This run uses the IHP SG13G2 PDK with a modified .lib file. The gates' delay, capacitance and power values were changed, so the results differ from those of the original IHP SG13G2. The other PDK files (.lef, .gds, wire RC) are unchanged.

[config.mk]
export PLATFORM = ihp-sg13g2
export DESIGN_NAME = hazard_ctrl_flat
export DESIGN_NICKNAME = d
export VERILOG_FILES = /design/src/rtl/pipe_defs.sv /design/src/rtl/hazard_ctrl_if.sv /design/src/rtl/md_busy_fsm.sv /design/src/rtl/hazard_ctrl.sv /design/src/flat_wrapper.sv
export SDC_FILE = /design/constraint.sdc
export NUM_CORES = 1
export LEC_CHECK = 0
export BUFFER_PORTS_ARGS = -buffer_cell sg13g2_buf_2
export CELL_PAD_IN_SITES_DETAIL_PLACEMENT = 2
export CELL_PAD_IN_SITES_GLOBAL_PLACEMENT = 2
export CORE_MARGIN = 17
export CORE_UTILIZATION = 25
export CTS_BUF_LIST = sg13g2_buf_16
export DETAILED_ROUTE_END_ITERATION = 12
export LIB_FILES = /design/modified/sg13g2_stdcell_typ_1p20V_25C.lib
export PLACE_DENSITY_LB_ADDON = 0.1
export RECOVER_POWER = 100
export SETUP_SLACK_MARGIN = 0.1
export SLEW_MARGIN = 20
export SYNTH_ARGS = -nofsm -noshare
export SYNTH_HDL_FRONTEND = slang
export SYNTH_SLANG_ARGS = --single-unit
[constraint.sdc]
create_clock -name CLK -period 1.4 [get_ports CLK]
set_input_delay 0.28 -clock CLK [delete_from_list [all_inputs] [get_ports CLK]]
set_output_delay 0.28 -clock CLK [all_outputs]
set_load 0.01 [all_outputs]
[src/rtl/pipe_defs.sv]
// Shared pipeline definitions: hazard timing codes, register numbers, HI/LO FSM encoding.
// Pure declarations, no logic and no latency.
// No flow control here.
package pipe_defs;

  // A Tuse of 3 means the operand is never read.
  localparam logic [1:0] TUSE_NONE = 2'd3;

  // Writes to $0 are discarded, so $0 never carries a dependency.
  localparam logic [4:0] REG_ZERO = 5'd0;

  // Default HI/LO unit latencies and counter width.
  localparam int MULT_CYCLES_DEF = 5;
  localparam int DIV_CYCLES_DEF  = 10;
  localparam int CNT_W_DEF       = 4;

  typedef enum logic {
    MD_IDLE = 1'b0,
    MD_BUSY = 1'b1
  } md_state_t;

  // A D-stage source is hazardous when a later-stage producer writes the same
  // non-zero register and its result arrives after D needs the operand.
  function automatic logic reg_hazard(input logic [4:0] src,
                                      input logic [1:0] tuse,
                                      input logic [4:0] dst,
                                      input logic [1:0] tnew);
    return (src != REG_ZERO) && (tuse != TUSE_NONE) && (src == dst) && (tuse < tnew);
  endfunction

endpackage

[src/rtl/hazard_ctrl_if.sv]
// Bundle between the pipeline decode/stage registers and the hazard controller.
// Wires only, zero latency.
// Stall outputs are the only flow control; no handshake of its own.
interface hazard_ctrl_if #(
  parameter int CNT_W = 4
);
  logic [4:0]       rs_D;
  logic [4:0]       rt_D;
  logic [1:0]       tuse_rs_D;
  logic [1:0]       tuse_rt_D;
  logic [4:0]       a3_E;
  logic [1:0]       tnew_E;
  logic [4:0]       a3_M;
  logic [1:0]       tnew_M;
  logic             md_use_D;
  logic             md_start_E;
  logic             md_is_div_E;
  logic             stall_PC;
  logic             stall_FD;
  logic             bubble_DE;
  logic             md_busy;
  logic [CNT_W-1:0] md_cnt;

  // Pipeline side: supplies decode/stage info, consumes stall controls.
  modport master (
    output rs_D, rt_D, tuse_rs_D, tuse_rt_D, a3_E, tnew_E, a3_M, tnew_M,
           md_use_D, md_start_E, md_is_div_E,
    input  stall_PC, stall_FD, bubble_DE, md_busy, md_cnt
  );

  // Hazard controller side.
  modport slave (
    input  rs_D, rt_D, tuse_rs_D, tuse_rt_D, a3_E, tnew_E, a3_M, tnew_M,
           md_use_D, md_start_E, md_is_div_E,
    output stall_PC, stall_FD, bubble_DE, md_busy, md_cnt
  );
endinterface

[src/rtl/md_busy_fsm.sv]
// HI/LO multiply/divide busy tracker: IDLE/BUSY FSM with a down-counter.
// Busy asserts the cycle after the start edge and lasts exactly N cycles.
// Starts arriving while busy are ignored; the pipeline stall prevents them.
module md_busy_fsm
  import pipe_defs::*;
#(
  parameter int MULT_CYCLES = MULT_CYCLES_DEF,
  parameter int DIV_CYCLES  = DIV_CYCLES_DEF,
  parameter int CNT_W       = CNT_W_DEF
) (
  input  logic             clk,
  input  logic             rst_n,
  input  logic             md_start,
  input  logic             md_is_div,
  output logic             md_busy,
  output logic [CNT_W-1:0] md_cnt
);

  // Latencies must be non-zero and fit in the counter.
  if (MULT_CYCLES < 1 || MULT_CYCLES > (1 << CNT_W) - 1) begin : g_bad_mult
    $error("md_busy_fsm: MULT_CYCLES out of range for CNT_W");
  end
  if (DIV_CYCLES < 1 || DIV_CYCLES > (1 << CNT_W) - 1) begin : g_bad_div
    $error("md_busy_fsm: DIV_CYCLES out of range for CNT_W");
  end

  localparam logic [CNT_W-1:0] MULT_LOAD = CNT_W'(MULT_CYCLES);
  localparam logic [CNT_W-1:0] DIV_LOAD  = CNT_W'(DIV_CYCLES);
  localparam logic [CNT_W-1:0] CNT_ONE   = CNT_W'(1);

  md_state_t        state_q, state_d;
  logic [CNT_W-1:0] cnt_q, cnt_d;
  logic             busy_q, busy_d;

  // Next-state: load on start from IDLE, count down in BUSY, leave on the last cycle.
  always_comb begin
    state_d = state_q;
    cnt_d   = cnt_q;
    busy_d  = busy_q;
    if (state_q == MD_IDLE) begin
      if (md_start) begin
        state_d = MD_BUSY;
        cnt_d   = md_is_div ? DIV_LOAD : MULT_LOAD;
        busy_d  = 1'b1;
      end
    end else begin
      if (cnt_q == CNT_ONE) begin
        state_d = MD_IDLE;
        cnt_d   = '0;
        busy_d  = 1'b0;
      end else begin
        cnt_d   = cnt_q - CNT_ONE;
      end
    end
  end

  // State registers with synchronous active-low reset.
  always_ff @(posedge clk) begin
    if (!rst_n) begin
      state_q <= MD_IDLE;
      cnt_q   <= '0;
      busy_q  <= 1'b0;
    end else begin
      state_q <= state_d;
      cnt_q   <= cnt_d;
      busy_q  <= busy_d;
    end
  end

  assign md_busy = busy_q;
  assign md_cnt  = cnt_q;

endmodule

[src/rtl/hazard_ctrl.sv]
// Pipeline stall/bubble controller: Tuse/Tnew data hazards plus HI/LO busy interlock.
// Stall outputs are combinational (zero latency); HI/LO state is registered.
// One stall drives PC hold, F/D hold and D/E bubble together.
module hazard_ctrl
  import pipe_defs::*;
#(
  parameter int MULT_CYCLES = MULT_CYCLES_DEF,
  parameter int DIV_CYCLES  = DIV_CYCLES_DEF,
  parameter int CNT_W       = CNT_W_DEF
) (
  input  logic         CLK,
  input  logic         Reset,
  hazard_ctrl_if.slave bus
);

  logic stall_rs;
  logic stall_rt;
  logic stall_md;
  logic stall;
  logic md_busy;

  md_busy_fsm #(
    .MULT_CYCLES (MULT_CYCLES),
    .DIV_CYCLES  (DIV_CYCLES),
    .CNT_W       (CNT_W)
  ) u_md_busy_fsm (
    .clk       (CLK),
    .rst_n     (Reset),
    .md_start  (bus.md_start_E),
    .md_is_div (bus.md_is_div_E),
    .md_busy   (md_busy),
    .md_cnt    (bus.md_cnt)
  );

  // Compare D sources against E/M destinations and fold in the HI/LO interlock.
  always_comb begin
    stall_rs = reg_hazard(bus.rs_D, bus.tuse_rs_D, bus.a3_E, bus.tnew_E) ||
               reg_hazard(bus.rs_D, bus.tuse_rs_D, bus.a3_M, bus.tnew_M);
    stall_rt = reg_hazard(bus.rt_D, bus.tuse_rt_D, bus.a3_E, bus.tnew_E) ||
               reg_hazard(bus.rt_D, bus.tuse_rt_D, bus.a3_M, bus.tnew_M);
    // A start in E counts as busy so the next HI/LO user is held immediately.
    stall_md = bus.md_use_D && (md_busy || bus.md_start_E);
    stall    = stall_rs | stall_rt | stall_md;
  end

  assign bus.stall_PC  = stall;
  assign bus.stall_FD  = stall;
  assign bus.bubble_DE = stall;
  assign bus.md_busy   = md_busy;

endmodule

[src/flat_wrapper.sv]
// flat-port wrapper written by rule: the top's interface ports become plain ports
module hazard_ctrl_flat import pipe_defs::*;
#(
  parameter int MULT_CYCLES = MULT_CYCLES_DEF,
  parameter int DIV_CYCLES  = DIV_CYCLES_DEF,
  parameter int CNT_W       = CNT_W_DEF
)
  (CLK, Reset, bus_rs_D, bus_rt_D, bus_tuse_rs_D, bus_tuse_rt_D, bus_a3_E, bus_tnew_E, bus_a3_M, bus_tnew_M, bus_md_use_D, bus_md_start_E, bus_md_is_div_E, bus_stall_PC, bus_stall_FD, bus_bubble_DE, bus_md_busy, bus_md_cnt);
  hazard_ctrl_if #(.CNT_W(CNT_W)) bus_i ();
  input  logic CLK;
  input  logic Reset;
  input wire logic [$bits(bus_i.rs_D)-1:0] bus_rs_D;
  input wire logic [$bits(bus_i.rt_D)-1:0] bus_rt_D;
  input wire logic [$bits(bus_i.tuse_rs_D)-1:0] bus_tuse_rs_D;
  input wire logic [$bits(bus_i.tuse_rt_D)-1:0] bus_tuse_rt_D;
  input wire logic [$bits(bus_i.a3_E)-1:0] bus_a3_E;
  input wire logic [$bits(bus_i.tnew_E)-1:0] bus_tnew_E;
  input wire logic [$bits(bus_i.a3_M)-1:0] bus_a3_M;
  input wire logic [$bits(bus_i.tnew_M)-1:0] bus_tnew_M;
  input wire logic [$bits(bus_i.md_use_D)-1:0] bus_md_use_D;
  input wire logic [$bits(bus_i.md_start_E)-1:0] bus_md_start_E;
  input wire logic [$bits(bus_i.md_is_div_E)-1:0] bus_md_is_div_E;
  output wire logic [$bits(bus_i.stall_PC)-1:0] bus_stall_PC;
  output wire logic [$bits(bus_i.stall_FD)-1:0] bus_stall_FD;
  output wire logic [$bits(bus_i.bubble_DE)-1:0] bus_bubble_DE;
  output wire logic [$bits(bus_i.md_busy)-1:0] bus_md_busy;
  output wire logic [$bits(bus_i.md_cnt)-1:0] bus_md_cnt;
  assign bus_i.rs_D = bus_rs_D;
  assign bus_i.rt_D = bus_rt_D;
  assign bus_i.tuse_rs_D = bus_tuse_rs_D;
  assign bus_i.tuse_rt_D = bus_tuse_rt_D;
  assign bus_i.a3_E = bus_a3_E;
  assign bus_i.tnew_E = bus_tnew_E;
  assign bus_i.a3_M = bus_a3_M;
  assign bus_i.tnew_M = bus_tnew_M;
  assign bus_i.md_use_D = bus_md_use_D;
  assign bus_i.md_start_E = bus_md_start_E;
  assign bus_i.md_is_div_E = bus_md_is_div_E;
  assign bus_stall_PC = bus_i.stall_PC;
  assign bus_stall_FD = bus_i.stall_FD;
  assign bus_bubble_DE = bus_i.bubble_DE;
  assign bus_md_busy = bus_i.md_busy;
  assign bus_md_cnt = bus_i.md_cnt;
  hazard_ctrl #(.MULT_CYCLES(MULT_CYCLES), .DIV_CYCLES(DIV_CYCLES), .CNT_W(CNT_W)) u_core (.CLK(CLK), .Reset(Reset), .bus(bus_i));
endmodule
[ihp-sg13g2_excerpts/config.mk]
# Some lines of ihp-sg13g2/config.mk
# A value set with ?= is a default, which the design's own settings replace.
export DONT_USE_CELLS += \
sg13g2_lgcp_1 \
sg13g2_sighold \
sg13g2_slgcp_1 \
sg13g2_dfrbp_2
export IO_PLACER_V ?= Metal2
export IO_PLACER_H ?= Metal3
export MIN_ROUTING_LAYER    ?= Metal2
export MAX_ROUTING_LAYER    ?= Metal5
[ihp-sg13g2_excerpts/tech.lef]
# Some lines of ihp-sg13g2/lef/sg13g2_tech.lef
LAYER Metal2
  TYPE ROUTING ;
  DIRECTION VERTICAL ;
  PITCH 0.48 ;
  WIDTH 0.20 ;
END Metal2
LAYER Metal3
  TYPE ROUTING ;
  DIRECTION HORIZONTAL ;
  PITCH 0.42 ;
  WIDTH 0.20 ;
END Metal3
LAYER Metal4
  TYPE ROUTING ;
  DIRECTION VERTICAL ;
  PITCH 0.48 ;
  WIDTH 0.20 ;
END Metal4
LAYER Metal5
  TYPE ROUTING ;
  DIRECTION HORIZONTAL ;
  PITCH 0.42 ;
  WIDTH 0.20 ;
END Metal5
# Some lines of ihp-sg13g2/lef/sg13g2_stdcell.lef
SITE CoreSite
  CLASS CORE ;
  SIZE 0.48 BY 3.78 ;
END CoreSite
[ihp-sg13g2_excerpts/setRC.tcl]
# Some lines of ihp-sg13g2/setRC.tcl
# kohm/um and pF/um, for estimates until the routed wires are extracted.
set_layer_rc -layer Metal2 -resistance 2.53519E-03 -capacitance 1.69121E-04
set_layer_rc -layer Metal3 -resistance 1.54329E-03 -capacitance 1.82832E-04
set_layer_rc -layer Metal4 -resistance 6.31424E-04 -capacitance 1.66454E-04
set_layer_rc -layer Metal5 -resistance 6.84051E-04 -capacitance 8.57431E-05
set_wire_rc -signal -resistance 2.07259E-03 -capacitance 1.73072E-04
set_wire_rc -clock -resistance 2.48603E-03 -capacitance 1.44812E-04
[ihp-sg13g2_excerpts/modified/cells.lib]
/* modified .lib: these are not the original PDK's values */
/* Excerpt of the modified library that the flow read. Cells: for some kinds of gate, the type with
   the most instances after synthesis. It also covers part of the worst setup path after layout.
   Delay tables are given for some arcs of that path, cut to the rows and columns near its slews and
   loads. Of an arc's conditions, only those that set its delay on the path are kept. Further tables
   are examples, with their first few index points only. Other cells, attributes and tables are
   omitted. */
/* /design/modified/sg13g2_stdcell_typ_1p20V_25C.lib (modified) */
library (sg13g2_stdcell_typ_1p20V_25C) {
  delay_model : table_lookup;
  capacitive_load_unit (1,pf);
  leakage_power_unit : "1pW";
  time_unit : "1ns";
  voltage_unit : "1V";
  nom_voltage : 1.2;
  power_lut_template (POWER_7x7ds1) {
    variable_1 : input_transition_time;
    variable_2 : total_output_net_capacitance;
  }
  lu_table_template (TIMING_DELAY_7x7ds1) {
    variable_1 : input_net_transition;
    variable_2 : total_output_net_capacitance;
  }
  power_lut_template (passive_POWER_7x1ds1) {
    variable_1 : input_transition_time;
  }
  cell (sg13g2_a21oi_1) {
    area : 9.072;
    cell_leakage_power : 172.86;
    pin (Y) {
      direction : "output";
      function : "!((A1*A2)+B1)";
      timing () {
        related_pin : "A1";
        timing_sense : negative_unate;
        timing_type : combinational;
        cell_rise (TIMING_DELAY_7x7ds1) {
          index_1 ("0.0186, 0.0966");
          index_2 ("0.001, 0.0234");
          values ( \
            "0.0600451, 0.22874", \
            "0.0929892, 0.270287" \
          );
        }
      }
    }
    pin (A1) {
      direction : "input";
      capacitance : 0.00217002;
      rise_capacitance : 0.00214986;
      fall_capacitance : 0.00219018;
    }
    pin (A2) {
      direction : "input";
      capacitance : 0.00219563;
      rise_capacitance : 0.00222899;
      fall_capacitance : 0.00216228;
    }
    pin (B1) {
      direction : "input";
      capacitance : 0.00207237;
      rise_capacitance : 0.00212314;
      fall_capacitance : 0.00202161;
    }
  }
  cell (sg13g2_and2_1) {
    area : 9.072;
    cell_leakage_power : 207.791;
    pin (X) {
      direction : "output";
      function : "(A*B)";
      timing () {
        related_pin : "A";
        timing_sense : positive_unate;
        timing_type : combinational;
        cell_rise (TIMING_DELAY_7x7ds1) {
          index_1 ("0.0186, 0.0966");
          index_2 ("0.001, 0.0234");
          values ( \
            "0.0967943, 0.19722", \
            "0.143791, 0.245638" \
          );
        }
      }
    }
    pin (A) {
      direction : "input";
      capacitance : 0.0019832;
      rise_capacitance : 0.00198461;
      fall_capacitance : 0.00198178;
    }
    pin (B) {
      direction : "input";
      capacitance : 0.00197817;
      rise_capacitance : 0.00201981;
      fall_capacitance : 0.00193654;
    }
  }
  cell (sg13g2_buf_1) {
    area : 7.2576;
    cell_leakage_power : 93.7694;
    pin (X) {
      direction : "output";
      function : "A";
    }
    pin (A) {
      direction : "input";
      capacitance : 0.00158437;
      rise_capacitance : 0.00160491;
      fall_capacitance : 0.00156383;
    }
  }
  cell (sg13g2_buf_2) {
    area : 9.072;
    pin (X) {
      direction : "output";
      function : "A";
      timing () {
        related_pin : "A";
        timing_sense : positive_unate;
        timing_type : combinational;
        cell_rise (TIMING_DELAY_7x7ds1) {
          index_1 ("0.0186, 0.0966");
          index_2 ("0.001, 0.0468");
          values ( \
            "0.0661606, 0.148918", \
            "0.11034, 0.194373" \
          );
        }
      }
    }
    pin (A) {
      direction : "input";
      capacitance : 0.00183348;
      rise_capacitance : 0.0018641;
      fall_capacitance : 0.00180286;
    }
  }
  cell (sg13g2_dfrbpq_1) {
    area : 48.9888;
    cell_leakage_power : 474.78;
    pin (Q) {
      direction : "output";
      function : "IQ";
      timing () {
        related_pin : "CLK";
        timing_sense : non_unate;
        timing_type : rising_edge;
        cell_rise (TIMING_DELAY_7x7ds1) {
          index_1 ("0.0186, 0.0966");
          index_2 ("0.001, 0.0234");
          values ( \
            "0.159438, 0.225987", \
            "0.197761, 0.264896" \
          );
        }
      }
    }
    pin (CLK) {
      direction : "input";
      capacitance : 0.00252041;
      rise_capacitance : 0.00270211;
      fall_capacitance : 0.00230842;
      internal_power () {
        rise_power (passive_POWER_7x1ds1) {
          index_1 ("0.0186, 0.0966, 0.174");
          values ( \
            "0.00673855, 0.0065029, 0.00651901" \
          );
        }
      }
    }
    pin (D) {
      direction : "input";
      capacitance : 0.00129185;
      rise_capacitance : 0.00128267;
      fall_capacitance : 0.00130105;
    }
    pin (RESET_B) {
      direction : "input";
      capacitance : 0.00462886;
      rise_capacitance : 0.0046379;
      fall_capacitance : 0.00462133;
    }
    ff (IQ,IQN) {
      clear : "RESET_B'";
      clocked_on : "CLK";
      next_state : "D";
    }
  }
  cell (sg13g2_inv_1) {
    area : 5.4432;
    cell_leakage_power : 91.9847;
    pin (Y) {
      direction : "output";
      function : "!(A)";
      timing () {
        related_pin : "A";
        timing_sense : negative_unate;
        timing_type : combinational;
        cell_rise (TIMING_DELAY_7x7ds1) {
          index_1 ("0.0186, 0.0966, 0.174");
          index_2 ("0.001, 0.0234, 0.039");
          values ( \
            "0.0331092, 0.136684, 0.206301", \
            "0.0641318, 0.20508, 0.277471", \
            "0.0796295, 0.259258, 0.340092" \
          );
        }
      }
    }
    pin (A) {
      direction : "input";
      capacitance : 0.00217926;
      rise_capacitance : 0.00221859;
      fall_capacitance : 0.00213994;
    }
  }
  cell (sg13g2_nand2b_1) {
    area : 9.072;
    cell_leakage_power : 114.47;
    pin (Y) {
      direction : "output";
      function : "!(!A_N*B)";
    }
    pin (A_N) {
      direction : "input";
      capacitance : 0.00159195;
      rise_capacitance : 0.00161319;
      fall_capacitance : 0.0015707;
    }
    pin (B) {
      direction : "input";
      capacitance : 0.00214801;
      rise_capacitance : 0.00223203;
      fall_capacitance : 0.002064;
    }
  }
  cell (sg13g2_nand3_1) {
    area : 9.072;
    pin (Y) {
      direction : "output";
      function : "!(A*B*C)";
      timing () {
        related_pin : "B";
        timing_sense : negative_unate;
        timing_type : combinational;
        cell_rise (TIMING_DELAY_7x7ds1) {
          index_1 ("0.0186, 0.0966");
          index_2 ("0.001, 0.0234, 0.039");
          values ( \
            "0.0316048, 0.099612, 0.145972", \
            "0.0610403, 0.145973, 0.193584" \
          );
        }
      }
    }
    pin (A) {
      direction : "input";
      capacitance : 0.00204464;
      rise_capacitance : 0.00207018;
      fall_capacitance : 0.0020191;
    }
    pin (B) {
      direction : "input";
      capacitance : 0.00213674;
      rise_capacitance : 0.00221159;
      fall_capacitance : 0.00206189;
    }
    pin (C) {
      direction : "input";
      capacitance : 0.00211521;
      rise_capacitance : 0.00220118;
      fall_capacitance : 0.00202924;
    }
  }
  cell (sg13g2_nand4_1) {
    area : 10.8864;
    pin (Y) {
      direction : "output";
      function : "!(A*B*C*D)";
      timing () {
        related_pin : "D";
        timing_sense : negative_unate;
        timing_type : combinational;
        cell_fall (TIMING_DELAY_7x7ds1) {
          index_1 ("0.0966, 0.174, 0.3294");
          index_2 ("0.001, 0.0234, 0.039");
          values ( \
            "0.11641, 0.310284, 0.441798", \
            "0.135355, 0.335377, 0.467466", \
            "0.163164, 0.378796, 0.514207" \
          );
        }
      }
    }
    pin (A) {
      direction : "input";
      capacitance : 0.00203843;
      rise_capacitance : 0.00206075;
      fall_capacitance : 0.0020161;
    }
    pin (B) {
      direction : "input";
      capacitance : 0.00213734;
      rise_capacitance : 0.00220596;
      fall_capacitance : 0.00206872;
    }
    pin (C) {
      direction : "input";
      capacitance : 0.00215064;
      rise_capacitance : 0.00222828;
      fall_capacitance : 0.002073;
    }
    pin (D) {
      direction : "input";
      capacitance : 0.00212953;
      rise_capacitance : 0.0022161;
      fall_capacitance : 0.00204297;
    }
  }
  cell (sg13g2_nor2_1) {
    area : 7.2576;
    cell_leakage_power : 111.947;
    pin (Y) {
      direction : "output";
      function : "!(A+B)";
    }
    pin (A) {
      direction : "input";
      capacitance : 0.00297987;
      rise_capacitance : 0.00295194;
      fall_capacitance : 0.0030078;
    }
    pin (B) {
      direction : "input";
      capacitance : 0.00286068;
      rise_capacitance : 0.00293291;
      fall_capacitance : 0.00278843;
    }
  }
  cell (sg13g2_nor3_2) {
    area : 16.3296;
    pin (Y) {
      direction : "output";
      function : "!(A+B+C)";
      timing () {
        related_pin : "B";
        timing_sense : negative_unate;
        timing_type : combinational;
        cell_rise (TIMING_DELAY_7x7ds1) {
          index_1 ("0.174, 0.3294");
          index_2 ("0.001, 0.0468");
          values ( \
            "0.124566, 0.38961", \
            "0.14618, 0.449611" \
          );
        }
      }
    }
    pin (A) {
      direction : "input";
      capacitance : 0.0056445;
      rise_capacitance : 0.00558003;
      fall_capacitance : 0.00570896;
    }
    pin (B) {
      direction : "input";
      capacitance : 0.00563676;
      rise_capacitance : 0.00563515;
      fall_capacitance : 0.00563837;
    }
    pin (C) {
      direction : "input";
      capacitance : 0.00546041;
      rise_capacitance : 0.00562829;
      fall_capacitance : 0.00529253;
    }
  }
  cell (sg13g2_o21ai_1) {
    area : 9.072;
    cell_leakage_power : 112.71;
    pin (Y) {
      direction : "output";
      function : "!((A1+A2)*B1)";
      timing () {
        related_pin : "A1";
        timing_sense : negative_unate;
        timing_type : combinational;
        cell_fall (TIMING_DELAY_7x7ds1) {
          index_1 ("0.0186, 0.0966");
          index_2 ("0.001, 0.0234");
          values ( \
            "0.0537575, 0.164005", \
            "0.0849262, 0.204804" \
          );
        }
      }
      internal_power () {
        related_pin : "B1";
        rise_power (POWER_7x7ds1) {
          index_1 ("0.0186, 0.0966, 0.174");
          index_2 ("0.001, 0.0234");
          values ( \
            "0.00148448, 0.00193465", \
            "0.00135005, 0.00172776", \
            "0.00148002, 0.00160096" \
          );
        }
      }
    }
    pin (A1) {
      direction : "input";
      capacitance : 0.00300068;
      rise_capacitance : 0.00308312;
      fall_capacitance : 0.00291824;
    }
    pin (A2) {
      direction : "input";
      capacitance : 0.00297313;
      rise_capacitance : 0.00313951;
      fall_capacitance : 0.00280676;
    }
    pin (B1) {
      direction : "input";
      capacitance : 0.00285657;
      rise_capacitance : 0.00293666;
      fall_capacitance : 0.00277648;
    }
  }
  cell (sg13g2_tiehi) {
    area : 7.2576;
    cell_leakage_power : 89.4218;
    pin (L_HI) {
      direction : "output";
      function : "1";
    }
  }
  cell (sg13g2_xnor2_1) {
    area : 14.5152;
    cell_leakage_power : 333.052;
    pin (Y) {
      direction : "output";
      function : "!(A^B)";
      timing () {
        related_pin : "B";
        timing_sense : positive_unate;
        timing_type : combinational;
        when : "A";
        cell_rise (TIMING_DELAY_7x7ds1) {
          index_1 ("0.0186, 0.0966");
          index_2 ("0.001, 0.0234");
          values ( \
            "0.12321, 0.244162", \
            "0.181599, 0.305278" \
          );
        }
      }
      internal_power () {
        related_pin : "B";
        rise_power (POWER_7x7ds1) {
          index_1 ("0.0186, 0.0966, 0.174");
          index_2 ("0.001, 0.0234");
          values ( \
            "0.0046137, 0.00459453", \
            "0.00441813, 0.00450957", \
            "0.00442137, 0.00451765" \
          );
        }
      }
    }
    pin (A) {
      direction : "input";
      capacitance : 0.00421634;
      rise_capacitance : 0.00424124;
      fall_capacitance : 0.00419145;
    }
    pin (B) {
      direction : "input";
      capacitance : 0.00381623;
      rise_capacitance : 0.00383221;
      fall_capacitance : 0.00380026;
    }
  }
}
# results with the modified .lib
# --- After elaboration in Yosys (flattened, before gate mapping) ---
# Cells that the tools add are included.
classes:
  n_mux: 10
  bitwise: 2
  n_reduce_logical: 18
  order_cmp: 4
  add_sub_neg: 1
  n_eq_ne: 8
ops:
  columns: ["operator", "n"]
  rows:
  - ["5-bit == test", 4]
  - ["4-bit two-way mux", 4]
  - ["1-bit logical AND", 11]
  - ["5-bit nonzero test", 2]
  - ["2-bit less-than comparator", 4]
  - ["1-bit two-way mux", 6]
  - ["4-bit by 1-bit == test with 1-bit output (second input constant)", 1]
  - ["2-bit != test (second input constant)", 2]
  - ["4-bit by 1-bit subtractor with 4-bit output (second input constant)", 1]
  - ["1-bit logical OR", 3]
  - ["2-bit by 1-bit != test with 1-bit output (second input constant)", 1]
  - ["1-bit bitwise OR", 2]
  - ["2-bit AND reduction", 1]
  - ["2-bit nonzero test", 1]
word_totals:
  output_inout_bits: 8
  register_bits: 6
  elab_cells: 46
  input_bits: 33

# --- Depth between registers and ports, before layout ---
logic_depth:
  ltp_word: 7
  mapped_depth: 6
  depth_no_buf: 5

# --- Cells and area by module ---
# A second synthesis with hierarchy kept.
unflattened:
  cells_unflattened: 93
  area_unflattened_um2: 1237.2
by_module_without_submodules:
  columns: ["module", "seq_area_each_um2", "instances", "cells_each", "area_per_inst_um2"]
  rows:
  - ["md_busy_fsm", 293.9, 1, 40, 642.2]
  - ["hazard_ctrl", 0.0, 1, 53, 595.0]

# --- Worst setup path after synthesis ---
# Ideal clock, no wire load.
synth_timing:
  path_kind: "input to output"
  startpoint: "input port bus_rt_D[2]"
  endpoint: "output port bus_stall_FD"
  required_ns: 1.120
  stages: 6
  t_arrival_ns: 1.026
  setup_slack_ns: 0.094
  n_path_buf: 1
  cell_sequence: "xnor2_1 > nand4_1 > nor4_2 > o21ai_1 > nand3_1 > buf_1"
synth_via:
  elab_chain_cells: 7
  word_cells_on_any_way: 11
  cone_classes: "eq/ne (2); bitwise (2); reduce/logical (7)"
synth_rtl:
  columns: ["element", "line_no", "source"]
  rows:
  - ["start: declaration", "flat_wrapper.sv:13", "input wire logic [$bits(bus_i.rt_D)-1:0] bus_rt_D;"]
  - ["5-bit nonzero test", "pipe_defs.sv:28", "return (src != REG_ZERO) && (tuse != TUSE_NONE) && (src == dst) && (tuse < tnew);"]
  - ["1-bit logical AND (3 in series)", "pipe_defs.sv:28", null]
  - ["1-bit logical OR (*)", "hazard_ctrl.sv:39", "stall_rt = reg_hazard(bus.rt_D, bus.tuse_rt_D, bus.a3_E, bus.tnew_E) ||"]
  - ["1-bit bitwise OR (*) (2 in series)", "hazard_ctrl.sv:43", "stall = stall_rs | stall_rt | stall_md;"]
  - ["end: declaration", "flat_wrapper.sv:24", "output wire logic [$bits(bus_i.stall_FD)-1:0] bus_stall_FD;"]
# Mark *: on every way between the ends. The rest lies on a longest branch, timed or not.

# --- Final worst setup path ---
layout_timing:
  startpoint: "input port bus_a3_M[1]"
  endpoint: "output port bus_stall_PC"
layout_via:
  elab_chain_cells: 6
  word_cells_on_any_way: 10
  cone_classes: "eq/ne (2); bitwise (2); reduce/logical (6)"
layout_rtl:
  columns: ["element", "line_no", "source"]
  rows:
  - ["start: declaration", "flat_wrapper.sv:18", "input wire logic [$bits(bus_i.a3_M)-1:0] bus_a3_M;"]
  - ["5-bit == test", "pipe_defs.sv:28", null]
  - ["1-bit logical AND (2 in series)", "pipe_defs.sv:28", null]
  - ["1-bit logical OR, on equally long branches", "hazard_ctrl.sv:37, hazard_ctrl.sv:39", null]
  - ["1-bit bitwise OR (*) (2 in series)", "hazard_ctrl.sv:43", null]
  - ["end: declaration", "flat_wrapper.sv:23", "output wire logic [$bits(bus_i.stall_PC)-1:0] bus_stall_PC;"]
# Marks and branches as above.

# --- Cells and area after synthesis, for the excerpt's cell types ---
synth_cells_by_type:
  columns: ["lib_cell", "n", "total_area_um2"]
  rows:
  - ["xnor2_1", 17, 246.8]
  - ["o21ai_1", 8, 72.6]
  - ["inv_1", 7, 38.1]
  - ["dfrbpq_1", 6, 293.9]
  - ["a21oi_1", 6, 54.4]
  - ["nor2_1", 6, 43.5]
  - ["nand2b_1", 3, 27.2]
  - ["nand3_1", 3, 27.2]
  - ["nand4_1", 2, 21.8]
  - ["and2_1", 2, 18.1]
  - ["buf_1", 2, 14.5]
  - ["nor3_2", 1, 16.3]
  - ["tiehi", 1, 7.3]
  - ["types not in the excerpt (11)", 26, 291.9]
  - ["total", 90, 1173.7]

# --- Slew, load and delay along the final worst setup path ---
# Extracted parasitics: loads include the wires, and delays are computed at the effective capacitance, not at the whole load.
layout_launch:
  path_kind: "input to output"
  input_arrival_ns: 0.2800
layout_arcs:
  columns: ["lib_cell", "arc", "edges", "wire_delay_in_ns", "input_slew_ns", "fanout", "load_pF", "arc_delay_ns", "out_arrival_ns"]
  rows:
  - ["buf_2", "A->X", "rise->rise", 0.0001, 0.0001, 2, 0.0095, 0.0710, 0.3510]
  - ["xnor2_1", "B->Y", "rise->rise", 0.0000, 0.0350, 1, 0.0045, 0.1545, 0.5056]
  - ["nand4_1", "D->Y", "rise->fall", 0.0000, 0.1230, 1, 0.0123, 0.2213, 0.7269]
  - ["nor3_2", "B->Y", "fall->rise", 0.0002, 0.1832, 1, 0.0040, 0.1435, 0.8706]
  - ["o21ai_1", "A1->Y", "rise->fall", 0.0000, 0.0958, 1, 0.0042, 0.1017, 0.9723]
  - ["nand3_1", "B->Y", "fall->rise", 0.0000, 0.0591, 3, 0.0094, 0.0755, 1.0478]
  - ["buf_2", "A->X", "rise->rise", 0.0001, 0.0652, 1, 0.0145, 0.1170, 1.1650]
layout_capture:
  t_arrival_ns: 1.1652
  required_ns: 1.1200
  setup_slack_ns: -0.0452

# results with the modified .lib
==> out/results.ini <==
[grt]
grt_overflow=0
grt_usage_pct=5.357
grt_pass1_vias=884
antenna_found_initial=0
grt_pass1_wl_um=5976
grt_max_degree=9

[yosys]
yosys.area_share.simple_pct=26.12
netlist_top_cells_area=dfrbpq_1, xnor2_1, o21ai_1, a21oi_1, a22oi_1
syn_avg_cell_area_sq_um=13.04
ys_warn_count=1
seq_area_frac_synth_pct=25.04
synth_compound_area_share_pct=17.76
muxShareOfSynthArea_pct=0
synthDistinctLibCells=24
synth_cells=90
synth_top_area_share_pct=25.04
synth_comb_area_leader=simple AND/OR/NAND/NOR gates
synth_seq_cells=6
post-synth-top-area-cell=dfrbpq_1
synth.cell_area_sq_mm=0.001174
synth_xor_area_share_pct=24.73

[routing]
wl_metal2_um=2137
via_per_inst=5.282
metal3RoutedLength_um=1789
ant_nets=0
drcViolationCount=0
metal4_length_um=0
avgRoutedWirePerCell_um=27.65
wl_um=3926
drtIter0Drc=16
num_vias=750
drt-pass1-iter-count=3

[critical_path]
cp.arrival_ns=1.17
cpPeakStageDelay_ns=0.22
cp_data_required_time_ns=1.12
r2r_cells=5
r2r_slack_ns=0.34
path_cells=buf_2 > xnor2_1 > nand4_1 > nor3_2 > o21ai_1 > nand3_1 > buf_2
crit_type=primary input to output pin
critPathMostFrequentCell=buf_2
cp-start-kind=primary input
cp_max_fo=3
rr_endpoint=u_core.u_md_busy_fsm.md_cnt[2]
crit_slowest_cell=nand4_1
r2r-start=u_core.u_md_busy_fsm.md_cnt[0]
worstSetupEndpointType=output pin

[sta]
max_freq_mhz=692.0
tightest_slew_ns=0.2436
drv_slew=0
drv_fanout=0
hold_violations=0
grt_setup_unrepaired=yes
fin_ws_ns=-0.04515
fin_crit_sh_pct=103.2
max_slew_margin_pct=90.29
final-setup-viol-count=3
setup-tns-final_ns=-0.1316
min_period_ns=1.445
fin_skew_ns=0.0001407

[layout]
final_nets=177
area_growth_pct=68.32
final_common_cell=buf_2
drive_above_1_share_pct=32.39
layout_common_cells=buf_2, xnor2_1, buf_8, buf_1, o21ai_1
antenna_cells=0
design_area_sq_mm=0.001976

[placement]
place_area_sq_mm=0.001595
portBuffers=40
dp_hpwl_um=3312
routabilityCongestion=0.4930

[power]
cellPowerDensity_mw_per_mm2=327.3
peakVddDrop_v=0.007493
p_leak_nw=234.3

[die]
io_pins=41
num_rows=17
core_area_sq_mm=0.004380
die_width_um=102.5
start_util_pct=26.80
nWellTaps=0
die-area_sq_mm=0.01051
die_h_um=102.5

[clock_network]
cts_sinks=6
clockRootBuffer=buf_16
cts_inserted_buffers=3
post-cts-setup-buffer-count=0
clock_path_buffers=2
clk_latency_ns=0.14
path_clk_slew_ns=0.02
holdBufCountCts=0
htree_levels=1
cts_tree=done

[hold_path]
hold_end=u_core.u_md_busy_fsm.md_busy
hold_class=flop to flop
hp-start=u_core.u_md_busy_fsm.md_busy
whs_path_depth=2

[flow_run]
drv_cap=0

[outcome]
status=finished with violations
violations=negative setup slack

repair_timing:
action	CTS	global route
setup endpoints to repair	3	3
gates resized for setup	12	6
pin swaps	18	4
cells by family after synthesis:
| group | after synthesis |
|---|---|
| xor+xnor | 20 |
| flops | 6 |
| other cells | 1 |
| buf+inv | 10 |
| simple gates | 32 |
| compound gates | 21 |
layer usage:
| layer | up-vias | global-route usage (%) | share of wire (%) |
|---|---|---|---|
| Metal3 | 0 | 8.907 | 46 |
| Metal1 | 413 | - | - |
| Metal2 | 337 | 13.03 | 54 |
| Metal4 | 0 | 0 | 0 |
| Metal5 | - | 0 | 0 |
how the worst max path moves through the flow:
stage / endpoint / startpoint / cells after the start
after floorplan: bus_stall_FD / bus_rt_D[4] / 6
after global placement: bus_bubble_DE / bus_a3_E[2] / 7
after detailed placement: bus_bubble_DE / bus_a3_E[3] / 7
after CTS: bus_bubble_DE / bus_rs_D[2] / 7
after global routing: bus_stall_PC / bus_rt_D[3] / 6
final: bus_stall_PC / bus_a3_M[1] / 7
Yosys cell counts:
master and instances:
xnor2_1 17, inv_1 7, xor2_1 3, nand3_1 3
a21oi_1 6, buf_4 1, o21ai_1 8, nor4_1 4
nor2_2 1, nor3_1 1, a22oi_1 5, dfrbpq_1 6
nor4_2 1, nand4_1 2, a221oi_1 1, a21o_1 1
and2_1 2, tiehi 1, nand2b_1 3, nand2_1 3
nor2b_1 5, nor3_2 1, nor2_1 6, buf_1 2
sequential cells by signal, summed over array words and instances, names as in the netlist:
name                          flops
u_core.u_md_busy_fsm.md_cnt       4
u_core.u_md_busy_fsm.state_q      1
u_core.u_md_busy_fsm.md_busy      1
worst max-delay path, delay by kind of cell:
family	cells	cell delay, ns
AND/OR/NAND/NOR	3	0.44
XOR/XNOR	1	0.15
buffers and inverters	2	0.19
AO/OA/AOI/OAI	1	0.10
area by class of cell:
cell class / instances / area (sq um)
fillers: 300 / 2404
multi-input cells: 73 / 838.3
repair buffers: 47 / 626.0
flip-flops and latches: 6 / 293.9
clock buffers: 3 / 136.1
tie cells: 6 / 43.55
inverters: 7 / 38.10
power by group:
part	total (mW)	switching, mW	internal (mW)
clock	0.321	0.0569	0.264
combinational	0.162	0.0754	0.0863
sequential	0.164	0.0105	0.154
per-stage QoR:
| step | util (%) | total power, mW | instances | setup WS, ns | hold slack [ns] |
|---|---|---|---|---|---|
| 2_1_floorplan | - | 0.2300 | 95 | 0.1035 | 0.3504 |
| 3_3_place_gp | 36.41 | 0.2953 | 139 | -0.05808 | 0.3469 |
| 3_5_place_dp | 36.41 | 0.3021 | 139 | -0.1299 | 0.3438 |
| 4_1_cts | 43.50 | 0.6501 | 142 | -0.02264 | 0.3500 |
| 5_1_grt | 45.11 | 0.6858 | 142 | -0.1466 | 0.3752 |
| 6_report | 45.11 | 0.6466 | 142 | -0.04515 | 0.3476 |
(Power assumes the default switching activity.)
